File: src/rtl/orientation_scheduler.sv
// Walks a (2R+1)^2 window around each keypoint through the gradient_orientation
// unit, builds an 8-bin histogram of the returned bins and reports its argmax.
module orientation_scheduler #(
  parameter int WIDTH  = 64,
  parameter int HEIGHT = 64,
  parameter int RADIUS = 2,
  localparam int X_W   = $clog2(WIDTH),
  localparam int Y_W   = $clog2(HEIGHT),
  localparam int CNT_W = $clog2((2*RADIUS+1)*(2*RADIUS+1)+1)
) (
  input  logic             clk_in,
  input  logic             rst_n_in,
  input  logic [X_W-1:0]   kp_x,
  input  logic [Y_W-1:0]   kp_y,
  input  logic             kp_valid,
  output logic             kp_ready,
  output logic [X_W-1:0]   orient_center_x,
  output logic [Y_W-1:0]   orient_center_y,
  output logic             orient_valid_in,
  input  logic             orient_valid_out,
  input  logic [2:0]       orient_bin,
  output logic             valid_out,
  output logic [2:0]       dominant_bin,
  output logic [CNT_W-1:0] peak_count,
  output logic             busy
);

  typedef enum logic [2:0] {S_IDLE, S_ISSUE, S_WAIT, S_FIND_MAX, S_DONE} state_t;

  localparam logic signed [X_W:0] R_X     = (X_W+1)'(RADIUS);
  localparam logic signed [Y_W:0] R_Y     = (Y_W+1)'(RADIUS);
  localparam logic signed [X_W:0] ONE_X   = (X_W+1)'(1);
  localparam logic signed [Y_W:0] ONE_Y   = (Y_W+1)'(1);
  localparam logic [X_W:0]        WIDTH_L  = (X_W+1)'(WIDTH);
  localparam logic [Y_W:0]        HEIGHT_L = (Y_W+1)'(HEIGHT);

  state_t              r_state, w_next;
  logic [X_W-1:0]      r_kp_x;
  logic [Y_W-1:0]      r_kp_y;
  logic signed [X_W:0] r_dx;
  logic signed [Y_W:0] r_dy;
  logic [CNT_W-1:0]    r_hist [8];
  logic [2:0]          r_bin_idx;
  logic [2:0]          r_max_bin;
  logic [CNT_W-1:0]    r_max_cnt;
  logic [X_W-1:0]      r_center_x;
  logic [Y_W-1:0]      r_center_y;
  logic                r_valid_in;
  logic                r_valid_out;
  logic [2:0]          r_dominant_bin;
  logic [CNT_W-1:0]    r_peak_count;

  logic signed [X_W:0] w_px;
  logic signed [Y_W:0] w_py;
  logic                w_in_img;
  logic                w_last;
  logic                w_issue;
  logic                w_advance;
  logic                w_take;
  logic [2:0]          w_new_bin;
  logic [CNT_W-1:0]    w_new_cnt;

  // Coordinates are one bit wider than the image so negative offsets show up as a set sign bit.
  assign w_px      = $signed({1'b0, r_kp_x}) + r_dx;
  assign w_py      = $signed({1'b0, r_kp_y}) + r_dy;
  assign w_in_img  = !w_px[X_W] && ($unsigned(w_px) < WIDTH_L) &&
                     !w_py[Y_W] && ($unsigned(w_py) < HEIGHT_L);
  assign w_last    = (r_dx == R_X) && (r_dy == R_Y);
  assign w_take    = r_hist[r_bin_idx] > r_max_cnt;
  assign w_new_bin = w_take ? r_bin_idx : r_max_bin;
  assign w_new_cnt = w_take ? r_hist[r_bin_idx] : r_max_cnt;

  assign kp_ready        = (r_state == S_IDLE);
  assign busy            = (r_state != S_IDLE);
  assign orient_center_x = r_center_x;
  assign orient_center_y = r_center_y;
  assign orient_valid_in = r_valid_in;
  assign valid_out       = r_valid_out;
  assign dominant_bin    = r_dominant_bin;
  assign peak_count      = r_peak_count;

  // Next-state and per-cycle control decode.
  always_comb begin
    w_next    = r_state;
    w_issue   = 1'b0;
    w_advance = 1'b0;
    case (r_state)
      S_IDLE: begin
        if (kp_valid) w_next = S_ISSUE;
        else          w_next = S_IDLE;
      end
      S_ISSUE: begin
        if (w_in_img) begin
          w_issue = 1'b1;
          w_next  = S_WAIT;
        end else begin
          w_advance = 1'b1;
          w_next    = w_last ? S_FIND_MAX : S_ISSUE;
        end
      end
      S_WAIT: begin
        if (orient_valid_out) begin
          w_advance = 1'b1;
          w_next    = w_last ? S_FIND_MAX : S_ISSUE;
        end else begin
          w_next = S_WAIT;
        end
      end
      S_FIND_MAX: begin
        if (r_bin_idx == 3'd7) w_next = S_DONE;
        else                   w_next = S_FIND_MAX;
      end
      S_DONE:  w_next = S_IDLE;
      default: w_next = S_IDLE;
    endcase
  end

  // State register.
  always_ff @(posedge clk_in or negedge rst_n_in) begin
    if (!rst_n_in) r_state <= S_IDLE;
    else            r_state <= w_next;
  end

  // Window walk, histogram accumulation, argmax scan and result registers.
  always_ff @(posedge clk_in or negedge rst_n_in) begin
    if (!rst_n_in) begin
      r_kp_x         <= '0;
      r_kp_y         <= '0;
      r_dx           <= '0;
      r_dy           <= '0;
      r_bin_idx      <= 3'd0;
      r_max_bin      <= 3'd0;
      r_max_cnt      <= '0;
      r_center_x     <= '0;
      r_center_y     <= '0;
      r_valid_in     <= 1'b0;
      r_valid_out    <= 1'b0;
      r_dominant_bin <= 3'd0;
      r_peak_count   <= '0;
      for (int i = 0; i < 8; i++) r_hist[i] <= '0;
    end else begin
      r_valid_in  <= w_issue;
      r_valid_out <= 1'b0;
      if (w_issue) begin
        r_center_x <= w_px[X_W-1:0];
        r_center_y <= w_py[Y_W-1:0];
      end
      if (w_advance) begin
        if (r_dx == R_X) begin
          r_dx <= -R_X;
          r_dy <= r_dy + ONE_Y;
        end else begin
          r_dx <= r_dx + ONE_X;
        end
      end
      case (r_state)
        S_IDLE: begin
          if (kp_valid) begin
            r_kp_x    <= kp_x;
            r_kp_y    <= kp_y;
            r_dx      <= -R_X;
            r_dy      <= -R_Y;
            r_bin_idx <= 3'd0;
            r_max_bin <= 3'd0;
            r_max_cnt <= '0;
            for (int i = 0; i < 8; i++) r_hist[i] <= '0;
          end
        end
        S_WAIT: begin
          if (orient_valid_out) r_hist[orient_bin] <= r_hist[orient_bin] + CNT_W'(1);
        end
        S_FIND_MAX: begin
          // Strict compare keeps the lowest index on ties; the final step feeds the outputs directly.
          r_max_bin <= w_new_bin;
          r_max_cnt <= w_new_cnt;
          r_bin_idx <= r_bin_idx + 3'd1;
          if (r_bin_idx == 3'd7) begin
            r_dominant_bin <= w_new_bin;
            r_peak_count   <= w_new_cnt;
            r_valid_out    <= 1'b1;
          end
        end
        default: ;
      endcase
    end
  end

endmodule

File: config.mk
export PLATFORM = ihp-sg13g2
export DESIGN_NAME = orientation_scheduler
export DESIGN_NICKNAME = d
export VERILOG_FILES = /design/src/rtl/orientation_scheduler.sv
export SDC_FILE = /design/constraint.sdc
export NUM_CORES = 1
export LEC_CHECK = 0
export BUFFER_PORTS_ARGS = -buffer_cell sg13g2_buf_2
export CORE_ASPECT_RATIO = 1.4
export CORE_MARGIN = 18
export CORE_UTILIZATION = 40
export DETAILED_ROUTE_END_ITERATION = 10
export SLEW_MARGIN = 20
export SYNTH_ARGS = -nofsm -noshare
export SYNTH_HDL_FRONTEND = slang
export SYNTH_SLANG_ARGS = --single-unit
File: constraint.sdc
create_clock -name clk_in -period 1.5 [get_ports clk_in]
set_clock_uncertainty 0.05 [all_clocks]
set_input_delay 0.15 -clock clk_in [delete_from_list [all_inputs] [get_ports clk_in]]
set_output_delay 0.15 -clock clk_in [all_outputs]
set_load 0.02 [all_outputs]
==> results of run 1 <==
[sequential cells by signal, indices dropped and copies added (netlist names), 5 cells and up]
register and count:
r_hist 40, r_dx 7, r_dy 7, orient_center_x 6
orient_center_y 6, r_kp_x 6, r_kp_y 6, peak_count 5
r_max_cnt 5
[power breakdown]
group | switching, mW | internal [mW]
Combinational | 1.82 | 1.81
Clock | 0.802 | 1.62
Sequential | 0.259 | 4.44
Total | 2.88 | 7.87
[synthesized netlist by cell type (all sizes together)]
library cell,count,area [sq um]
mux4,9,343
nor4,6,87.1
nand3b,5,63.5
or3,2,25.4
a22oi,13,141
a221oi,8,116
a21oi,24,218
o21ai,87,789
a21o,12,152
and3,3,38.1
xor2,8,116
and2,15,136
buf,48,512
or2,2,18.1
xnor2,20,290
inv,17,92.5
or4,2,29.0
nor3,11,114
mux2,48,871
nand2,81,588
nand2b,10,90.7
and4,1,14.5
nand3,16,145
nor2b,12,109
dfrbpq,101,4950
nand4,5,54.4
nor2,39,287
[final cells by class]
| type | instances | area, sq um |
|---|---|---|
| Multi-Input combinational cell | 439 | 4990 |
| Clock buffer | 17 | 749 |
| Inverter | 17 | 92.5 |
| Sequential cell | 101 | 4970 |
| Clock inverter | 11 | 59.9 |
| Timing Repair Buffer | 248 | 2300 |
| Fill cell | 1438 | 12500 |
[routing by layer]
layer | global-route usage (%) | vias to the layer above | part of all wire, %
Metal1 | - | 2651 | -
Metal2 | 21.3 | 2432 | 58
Metal4 | 0.441 | 2 | 6.9
Metal5 | 0 | - | 0.0091
Metal3 | 9.84 | 244 | 35
[what timing repair did]
item,4_1_cts,5_1_grt
endpoints found under the setup margin,43,77
pin swaps,35,26
setup buffers,16,20
resized for setup,48,18
hold buffers,12,0
cloned,0,0
hold endpoints to repair,12,0
[kinds of logic after synthesis]
family	after synthesis	share of synthesized area (%)
simple gates	210	17.3
compound gates	144	13.6
flops	101	47.6
buf+inv	65	5.82
mux	57	11.7
xor+xnor	28	3.91
[worst paths after layout]
check	from	slack, ns	endpoint
setup / recovery	r_bin_idx[2]	-0.16	r_max_bin[0]
hold / removal	rst_n_in	0.05	r_hist[13]
setup reg to reg	r_bin_idx[2]	-0.16	r_max_bin[0]
hold reg to reg	dominant_bin[0]	0.25	dominant_bin[0]
max in group asynchronous	rst_n_in	0.81	r_hist[15]
min in group clk_in	kp_valid	0.08	r_dy[4]
[critical path, stage by stage (launching register included)]
cell and delay (ns):
sg13g2_dfrbpq_2 0.23, sg13g2_buf_2 0.12, sg13g2_mux2_1 0.18, sg13g2_mux4_1 0.23
sg13g2_a221oi_1 0.15, sg13g2_a21o_1 0.11, sg13g2_o21ai_1 0.06, sg13g2_buf_2 0.09
sg13g2_mux2_2 0.17, sg13g2_nor2b_1 0.07, sg13g2_a21o_1 0.09
[through the flow]
stage / power [mW] / instance area (sq um) / std cells / TNS, ns
6_report: 10.7 / 13200 / 833 / -3.92
5_1_grt: 11.2 / 13200 / 833 / -7.44
4_1_cts: 10.6 / 12900 / 818 / -3.30
3_5_place_dp: 7.90 / 11600 / 763 / -7.83
3_3_place_gp: 7.81 / 11600 / 763 / -5.29
2_1_floorplan: 6.83 / 10500 / 605 / -0.853
==> results.md, run 1 <==
* **total core area** 25700 sq um
* **most frequent cells in the layout** sg13g2_buf_1 (150), sg13g2_dfrbpq_1 (90), sg13g2_o21ai_1 (87), sg13g2_nand2_1 (74), sg13g2_buf_2 (67)
* **clock latency reported for the late side of the worst-skew pair** 0.30 ns
* **FF+latch count, synth** 101
* **remaining global-route overflow** 0
* **final-layout worst hold slack** 0.0495 ns
* **Total Wirelength** 22100 microns
* **P_leak** 868 nW
* **failing checks** max-fanout violations, negative setup slack
* **crit-path max FO** 6
* **final hold violation count** 0
* **post-synthesis to final-layout area growth** 26.6%
* **pin count of the biggest net entering global routing** 17
* **Tightest Hold Check Type** primary input to async pin
* **peak supply drop** 31000 uV
* **min cycle time layout** 1.66 ns
* **Synthesized Nets** 624
* **utilization of the core after routing** 51.2%
* **tap cells** 0
* **overall die height** 227 microns
* **actual slew at the worst max-slew pin** 0.443 ns
* **sequential-to-total area share from yosys stat** 47.6%
* **nature of the critical path endpoint** register
* **TritonCTS Buffers** 17
* **Metal3 routed WL** 7790 microns
* **I/O Pins** 43
* **final layout net count** 843
* **total die area** 39000 sq um
* **port buffer count** 42
* **Diodes inserted** 0
* **total count of max-transition violations in the final report** 0
* **cell area after synthesis** 10400 sq um
* **HPWL Detailed** 17000 microns
* **maximum achievable frequency** 0.601 GHz
* **outcome** finished, violations left
* **vias after detailed routing** 5329
* **data arrival time at the worst-slack endpoint** 1.79 ns
* **Via density** 6.40
* **root buf cell** sg13g2_buf_8
* **most common cell after layout, fill and taps aside** sg13g2_buf_1
* **global-route wire length before repair** 33900 microns
* **cell area power density** 817 nW/um^2
* **share of final-layout standard cells stronger than drive strength 1** 18.1%
* **number of remaining DRC errors** 0
* **mean instance size in the synthesized netlist** 17.2 sq um
* **wire length on Metal4** 1520 microns
* **synth unique cells** 33
* **total routing usage reported by global routing** 7.60%
* **portion of the clock cycle consumed by the worst path in the final layout** 111%
* **initial cell density of the core** 40.5%
* **setup repair after global routing missed its margin** yes
* **slew margin rel.** 82.3%
* **critical path start-end classification** register to register
* **vias in the first global route** 5008
* **H-tree depth** 4
* **row count** 50
* **setup slack at placement** -0.265 ns
* **cell count after synthesis** 605
* **final setup violating endpoints** 41
* **Routed wire per std cell** 26.5 microns
* **clock-pin slew of the registers on the worst-case setup and hold paths** 0.03 ns
* **required time at the worst-slack endpoint** 1.63 ns
* **1st-pass router iterations** 4
* **Metal2 wire length** 12800 microns
* **TritonCTS Sinks** 101
* **nature of the critical path startpoint** register
* **initial antenna violation count** 0
* **number of warnings printed during yosys synthesis** 1
* **depth of the most critical reg-to-reg path** 10
* **global placement routability congestion** 0.464
* **number of DRC markers after the initial detailed-route iteration** 364
* **number of buffers on the longest clock path** 2
* **horizontal die dimension** 172 microns
* **number of nets still failing antenna checks after routing** 0
* **maximum capacitance violations** 0
* **max-fanout violation count** 1
* **post-layout worst setup margin** -0.165 ns
* **clock tree from TritonCTS** built
(Power assumes the default switching activity.)
==> run 2, diff against run 1 <==
--- a/config.mk
+++ b/config.mk
@@ -10,6 +10,7 @@
 export CORE_MARGIN = 18
 export CORE_UTILIZATION = 40
 export DETAILED_ROUTE_END_ITERATION = 10
+export SKIP_LAST_GASP = 1
 export SLEW_MARGIN = 20
 export SYNTH_ARGS = -nofsm -noshare
 export SYNTH_HDL_FRONTEND = slang
==> results.md, run 2 (synthesis gave the netlist of run 1 again) <==
* **critical path start-end classification** register to register
* **Tightest Hold Check Type** primary input to async pin
* **R2R Setup Slk** -0.17 ns
* **TritonCTS Sinks** 101
* **nature of the critical path startpoint** register
* **total count of max-transition violations in the final report** 0
* **final hold violation count** 0
* **relative contribution of sequential cells to total power** 43.7%
* **setup slack at placement** -0.265 ns
* **root buf cell** sg13g2_buf_8
* **clock-pin slew of the registers on the worst-case setup and hold paths** 0.03 ns
* **Routed wire per std cell** 26.5 microns
* **number of DRC markers after the initial detailed-route iteration** 395
* **clock latency reported for the late side of the worst-skew pair** 0.30 ns
* **Reg-to-Reg Start** r_bin_idx[2]
* **port buffer count** 42
* **vias in the first global route** 5008
* **initial cell density of the core** 40.5%
* **Regs by FF count** r_hist: 40 flops, r_dx: 7 flops, r_dy: 7 flops
* **tap cells** 0
* **number of remaining DRC errors** 0
* **worst r2r dst** r_max_bin[0]
* **total core area** 25700 sq um
* **required time at the worst-slack endpoint** 1.63 ns
* **cell area power density** 817 nW/um^2
* **total die area** 39000 sq um
* **remaining global-route overflow** 0
* **Metal3 routed WL** 7800 microns
* **Combinational Power Share** 33.8%
* **Pint** 7.87 mW
* **most frequent cells in the layout** sg13g2_buf_1 (149), sg13g2_dfrbpq_1 (89), sg13g2_o21ai_1 (87), sg13g2_nand2_1 (74), sg13g2_buf_2 (68)
* **post-synthesis to final-layout area growth** 26.7%
* **Top reg by flops** r_hist
* **I/O Pins** 43
* **worst setup path endpoint** r_max_bin[0]
* **global placement routability congestion** 0.464
* **min cycle time layout** 1.67 ns
* **Via density** 6.39
* **HPWL Detailed** 17000 microns
* **summed area of non-filler cells in the final layout** 13200 sq um
* **overall power** 10.8 mW
* **pin count of the biggest net entering global routing** 17
* **final setup violating endpoints** 41
* **Critical Path Start** r_bin_idx[2]
* **horizontal die dimension** 172 microns
* **maximum capacitance violations** 0
* **wire length on Metal4** 1610 microns
* **power spent charging and discharging nets** 2.88 mW
* **global-route wire length before repair** 33900 microns
* **nature of the critical path endpoint** register
* **placed cell area** 11600 sq um
* **H-tree depth** 4
* **crit-path max FO** 8
* **row count** 50
* **actual slew at the worst max-slew pin** 0.427 ns
* **overall die height** 227 microns
* **number of buffers on the longest clock path** 2
* **portion of the clock cycle consumed by the worst path in the final layout** 111%
* **depth of the most critical reg-to-reg path** 10
* **final standard cell count with taps included and fillers excluded** 833
* **failing checks** max-fanout violations, negative setup slack
* **clock tree from TritonCTS** built
* **number of flip-flops in the largest register** 40
* **most common cell after layout, fill and taps aside** sg13g2_buf_1
* **part of the total power dissipated in the clock network** 22.5%
* **initial antenna violation count** 0
* **P_leak** 868 nW
* **Metal2 wire length** 12600 microns
* **Total Wirelength** 22000 microns
* **maximum achievable frequency** 0.598 GHz
* **slew margin rel.** 83.0%
* **data arrival time at the worst-slack endpoint** 1.80 ns
* **setup repair after global routing missed its margin** yes
* **final-layout fill cell count** 1436
* **post-layout worst setup margin** -0.172 ns
* **max-fanout violation count** 1
* **number of nets still failing antenna checks after routing** 0
* **1st-pass router iterations** 4
* **vias after detailed routing** 5323
* **final layout net count** 843
* **Diodes inserted** 0
* **cell total after placement** 763
* **share of final-layout standard cells stronger than drive strength 1** 18.4%
* **total routing usage reported by global routing** 7.60%
* **switching part of the total** 26.8%
* **TritonCTS Buffers** 17
* **outcome** finished, violations left
* **peak supply drop** 31100 uV
==> run 2: cell types whose count changed in the layout (fill, tap and decap cells not counted) <==
cell,change
sg13g2_dfrbpq_1,-1
sg13g2_buf_1,-1
sg13g2_dfrbpq_2,+1
sg13g2_buf_2,+1
==> run 2: per-stage QoR <==
stage | TNS (ns) | util, % | hold slack, ns
global route | -7.39 | 51.3 | 0.0377
CTS | -3.32 | 50.3 | 0.0448
finish | -4.07 | 51.3 | 0.0529
detailed placement | -7.83 | 45.2 | 0.234
global placement | -5.29 | 45.2 | 0.230
floorplan | -0.853 | - | 0.197
==> run 2: how the worst min path moves through the flow <==
stage	slack, ns	cells after the start	from	end
finish	0.05	1	rst_n_in	r_hist[13]
global route	0.04	1	rst_n_in	r_hist[13]
CTS	0.04	1	rst_n_in	r_hist[13]
detailed placement	0.23	2	r_max_cnt[0]	r_max_cnt[0]
global placement	0.23	2	r_max_cnt[0]	r_max_cnt[0]
floorplan	0.20	0	rst_n_in	dominant_bin[0]
==> run 2: area by class of cell <==
type / count / area, sq um / area share [%]
Clock buffer: 17 / 749 / 5.69
Clock inverter: 11 / 59.9 / 0.455
Inverter: 17 / 92.5 / 0.703
Multi-Input combinational cell: 439 / 4990 / 37.9
Sequential cell: 101 / 4970 / 37.8
Timing Repair Buffer: 248 / 2300 / 17.5
==> run 2: routing by layer <==
| layer | GRT usage (%) | part of all wire [%] | vias to the layer above |
|---|---|---|---|
| Metal4 | 0.441 | 7.3 | 0 |
| Metal5 | 0 | 0 | - |
| Metal2 | 21.3 | 57 | 2404 |
| Metal1 | - | - | 2653 |
| Metal3 | 9.84 | 35 | 266 |
==> run 2: worst max-delay path, cell delays in order (launching register included) <==
cell,delay [ns]
sg13g2_dfrbpq_2,0.23
sg13g2_buf_8,0.11
sg13g2_mux2_1,0.16
sg13g2_mux4_1,0.24
sg13g2_a221oi_1,0.17
sg13g2_a21o_1,0.12
sg13g2_o21ai_1,0.06
sg13g2_buf_2,0.09
sg13g2_mux2_2,0.17
sg13g2_nor2b_1,0.07
sg13g2_a21o_1,0.09
==> run 2: power by group through the flow <==
stage	clock, mW	combinational (mW)	sequential (mW)
after global routing	2.55	3.94	4.75
after detailed placement	0	3.20	4.70
final	2.42	3.63	4.70
after global placement	0	3.13	4.69
after CTS	2.47	3.47	4.70
after floorplan	0	2.09	4.74
==> run 2: timing repair <==
item                                   CTS  global route
setup endpoints to repair               43            77
pin swaps                               33            25
hold buffers                            12             0
resized for setup                       48            20
endpoints found under the hold margin   12             0
setup buffers                           16            20
==> run 3, diff against run 2 <==
--- a/config.mk
+++ b/config.mk
@@ -5,11 +5,13 @@
 export SDC_FILE = /design/constraint.sdc
 export NUM_CORES = 1
 export LEC_CHECK = 0
+export ABC_AREA = 1
 export BUFFER_PORTS_ARGS = -buffer_cell sg13g2_buf_2
 export CORE_ASPECT_RATIO = 1.4
 export CORE_MARGIN = 18
 export CORE_UTILIZATION = 40
 export DETAILED_ROUTE_END_ITERATION = 10
+export PLACE_DENSITY_LB_ADDON = 0.15
 export SKIP_LAST_GASP = 1
 export SLEW_MARGIN = 20
 export SYNTH_ARGS = -nofsm -noshare
==> results.md, run 3 <==
* **Slowest Stage Delay on Critical Path** 0.19 ns
* **remaining global-route overflow** 0
* **outcome** finished, violations left
* **setup TNS** -5.76 ns
* **initial antenna violation count** 0
* **number of flip-flops in the largest register** 40
* **post-synthesis to final-layout area growth** 35.5%
* **I/O Pins** 43
* **power spent charging and discharging nets** 3.45 mW
* **synth unique cells** 31
* **GR Util Metal2** 22.5%
* **peak supply drop** 23800 uV
* **final-layout fill cell count** 1387
* **Buffers & Inverters on Critical Path** 2
* **worst hold path startpoint** orient_valid_out
* **fraction of synthesized cell area taken by the top area cell type** 51.0%
* **crit-path max FO** 3
* **maximum capacitance violations** 0
* **final layout net count** 940
* **part of the total power dissipated in the clock network** 20.9%
* **cell depth of the worst hold path** 4
* **TritonCTS Sinks** 101
* **horizontal die dimension** 168 microns
* **Post-synth top cells** sg13g2_nand2_1 (115), sg13g2_dfrbpq_1 (101), sg13g2_o21ai_1 (92), sg13g2_inv_1 (84), sg13g2_nor2_1 (64)
* **total routing usage reported by global routing** 8.19%
* **Via density** 5.68
* **leading register cell type out of synthesis** sg13g2_dfrbpq_1
* **slew margin rel.** 89.7%
* **number of warnings printed during yosys synthesis** 1
* **Routed wire per std cell** 23.5 microns
* **gr busiest metal** Metal2
* **maximum achievable frequency** 0.564 GHz
* **H-tree depth** 4
* **cell area power density** 890 nW/um^2
* **post-layout worst setup margin** -0.274 ns
* **cell count after synthesis** 648
* **final standard cell count with taps included and fillers excluded** 930
* **Diodes inserted** 0
* **number of buffers on the longest clock path** 2
* **required time at the worst-slack endpoint** 1.64 ns
* **Pint** 8.26 mW
* **Multi-input gate area** 4300 sq um
* **worst r2r dst** r_dx[5]
* **data arrival time at the worst-slack endpoint** 1.91 ns
* **setup slack at placement** -0.237 ns
* **total core area** 23800 sq um
* **critical path start-end classification** register to register
* **1st-pass router iterations** 4
* **most frequent cells in the layout** sg13g2_buf_1 (184), sg13g2_nand2_1 (102), sg13g2_dfrbpq_1 (93), sg13g2_o21ai_1 (92), sg13g2_inv_1 (86)
* **leading post-synthesis cells by cell area** sg13g2_dfrbpq_1 (51%), sg13g2_nand2_1 (8.6%), sg13g2_o21ai_1 (8.6%), sg13g2_nor2_1 (4.8%), sg13g2_inv_1 (4.7%)
* **cell area after synthesis** 9710 sq um
* **global placement routability congestion** 0.497
* **root buf cell** sg13g2_buf_8
* **min cycle time layout** 1.77 ns
* **final-layout worst hold slack** 0.0908 ns
* **number of remaining DRC errors** 0
* **Combinational Power Share** 38.4%
* **nature of the critical path endpoint** register
* **sequential-to-total area share from yosys stat** 51.0%
* **Regs by FF count** r_hist: 40 flops, r_dx: 7 flops, r_dy: 7 flops
* **R2R Setup Slk** -0.27 ns
* **combined flip-flop and latch cell area** 4960 sq um
* **row count** 48
* **tap cells** 0
* **depth of the most critical reg-to-reg path** 22
* **Synthesized Nets** 667
* **pin count of the biggest net entering global routing** 17
* **switching part of the total** 29.4%
* **number of nets still failing antenna checks after routing** 0
* **delay-heaviest family, CP** simple AND/OR/NAND/NOR gates
* **global-route wire length before repair** 34300 microns
* **clock latency reported for the late side of the worst-skew pair** 0.32 ns
* **library cell with the largest summed area after synthesis** sg13g2_dfrbpq_1
* **slowest stage cell on the critical path** sg13g2_dfrbpq_1
* **Reg-to-Reg Start** r_kp_x[0]
* **failing checks** max-fanout violations, negative setup slack
* **nature of the critical path startpoint** register
* **total die area** 36900 sq um
* **Tightest Hold Check Type** primary input to register
* **initial cell density of the core** 40.8%
* **vias after detailed routing** 5285
* **final setup violating endpoints** 40
* **port buffer count** 42
* **P_leak** 740 nW
* **setup repair after global routing missed its margin** yes
* **most common cell after layout, fill and taps aside** sg13g2_buf_1
* **HPWL Detailed** 17200 microns
* **Metal4 track utilization from global routing** 0.349%
* **TritonCTS Buffers** 17
* **cell total after placement** 862
* **most common cell in the synthesized netlist** sg13g2_nand2_1
* **Total Wirelength** 21900 microns
* **clock-pin slew of the registers on the worst-case setup and hold paths** 0.03 ns
* **number of DRC markers after the initial detailed-route iteration** 273
* **terminating pin of the worst hold path** r_state[1]
* **max-fanout violation count** 1
* **CP dominant cell by count** sg13g2_nand2_2
* **Metal3 layer usage reported by global route** 11.4%
* **vias in the first global route** 5325
* **final hold violation count** 0
* **relative contribution of sequential cells to total power** 40.7%
* **portion of the clock cycle consumed by the worst path in the final layout** 118%
* **overall die height** 220 microns
* **total count of max-transition violations in the final report** 0
* **utilization of the core after routing** 55.3%
* **share of final-layout standard cells stronger than drive strength 1** 20.6%
* **actual slew at the worst max-slew pin** 0.258 ns
* **Top reg by flops** r_hist
* **mean instance size in the synthesized netlist** 15.0 sq um
* **FF+latch count, synth** 101
* **critical path cell sequence** nand2_2 -> o21ai_1 -> nand2_2 -> nand2_2 -> nand2_2 -> nand2_2 -> nand2_2 -> nand2_2 -> nand2_2 -> nand3_1 -> nand2_2 -> nand2_2 -> nand2_2 -> nand2_2 -> buf_1 -> nand3_1 -> nor2b_2 -> nand2_2 -> nor2b_2 -> buf_1 -> xnor2_1 -> nand2_1
* **clock tree from TritonCTS** built
## run 3: worst max-delay path by stage
| stage | start | endpoint | slack (ns) | cells past startpoint |
|---|---|---|---|---|
| 3_3_place_gp | r_kp_x[0] | r_dy[4] | -0.17 | 19 |
| 5_1_grt | r_dx[0] | r_dy[4] | -0.47 | 19 |
| 2_1_floorplan | r_dx[0] | r_dy[6] | -0.22 | 20 |
| 6_report | r_kp_x[0] | r_dx[5] | -0.27 | 22 |
| 3_5_place_dp | r_kp_x[0] | r_dy[4] | -0.24 | 19 |
| 4_1_cts | r_kp_x[0] | r_dy[4] | -0.26 | 19 |
## run 3: per-stage QoR
step | instance area, sq um | total power, mW
after floorplan | 9810 | 7.12
after global placement | 11500 | 8.38
after detailed placement | 11500 | 8.46
after CTS | 12800 | 11.4
after global routing | 13200 | 12.3
final | 13200 | 11.7
## run 3: area by class of cell
class / count / share of cell area, %
Sequential cell: 101 / 37.7
Clock inverter: 11 / 0.455
Multi-Input combinational cell: 439 / 32.7
Clock buffer: 17 / 5.70
Inverter: 86 / 3.79
Timing Repair Buffer: 276 / 19.6
## run 3: what timing repair did
| item | 4_1_cts | 5_1_grt |
|---|---|---|
| gates resized for setup | 36 | 50 |
| pin swaps | 8 | 17 |
| endpoints found under the hold margin | 12 | 3 |
| setup buffers | 11 | 19 |
| endpoints found under the setup margin | 41 | 64 |
| hold buffers | 12 | 1 |
## run 3: metal layers
layer   wire length [microns]  up-vias  part of all wire [%]
Metal5                      4        -                 0.018
Metal4                   1330        2                   6.1
Metal3                   8600      166                    39
Metal2                  11900     2356                    55
Metal1                      -     2761                     -
## run 3: tightest hold or removal path, delay by kind of cell
| family | cells | cell delay [ns] |
|---|---|---|
| compound gates | 1 | 0.08 |
| buf+inv | 2 | 0.11 |
| simple gates | 1 | 0.05 |
## run 3: power groups by stage
stage          logic [mW]  clock network, mW  registers (mW)
3_5_place_dp         3.69                  0            4.77
2_1_floorplan        2.27                  0            4.85
4_1_cts              4.12               2.49            4.75
3_3_place_gp         3.63                  0            4.75
5_1_grt              4.92               2.62            4.81
6_report             4.49               2.44            4.77
## run 3: cells by family (layout without fill, tap and decap cells)
| group | Yosys count | in the layout | synth area share (%) |
|---|---|---|---|
| and+or+nand+nor | 245 | 245 | 20.7 |
| xor gates and xnor gates | 23 | 23 | 3.44 |
| muxes | 13 | 13 | 2.43 |
| buffers and inverters | 108 | 390 | 7.08 |
| AOI/OAI and AO/OA | 158 | 158 | 15.4 |
| DFF | 101 | 101 | 51.0 |
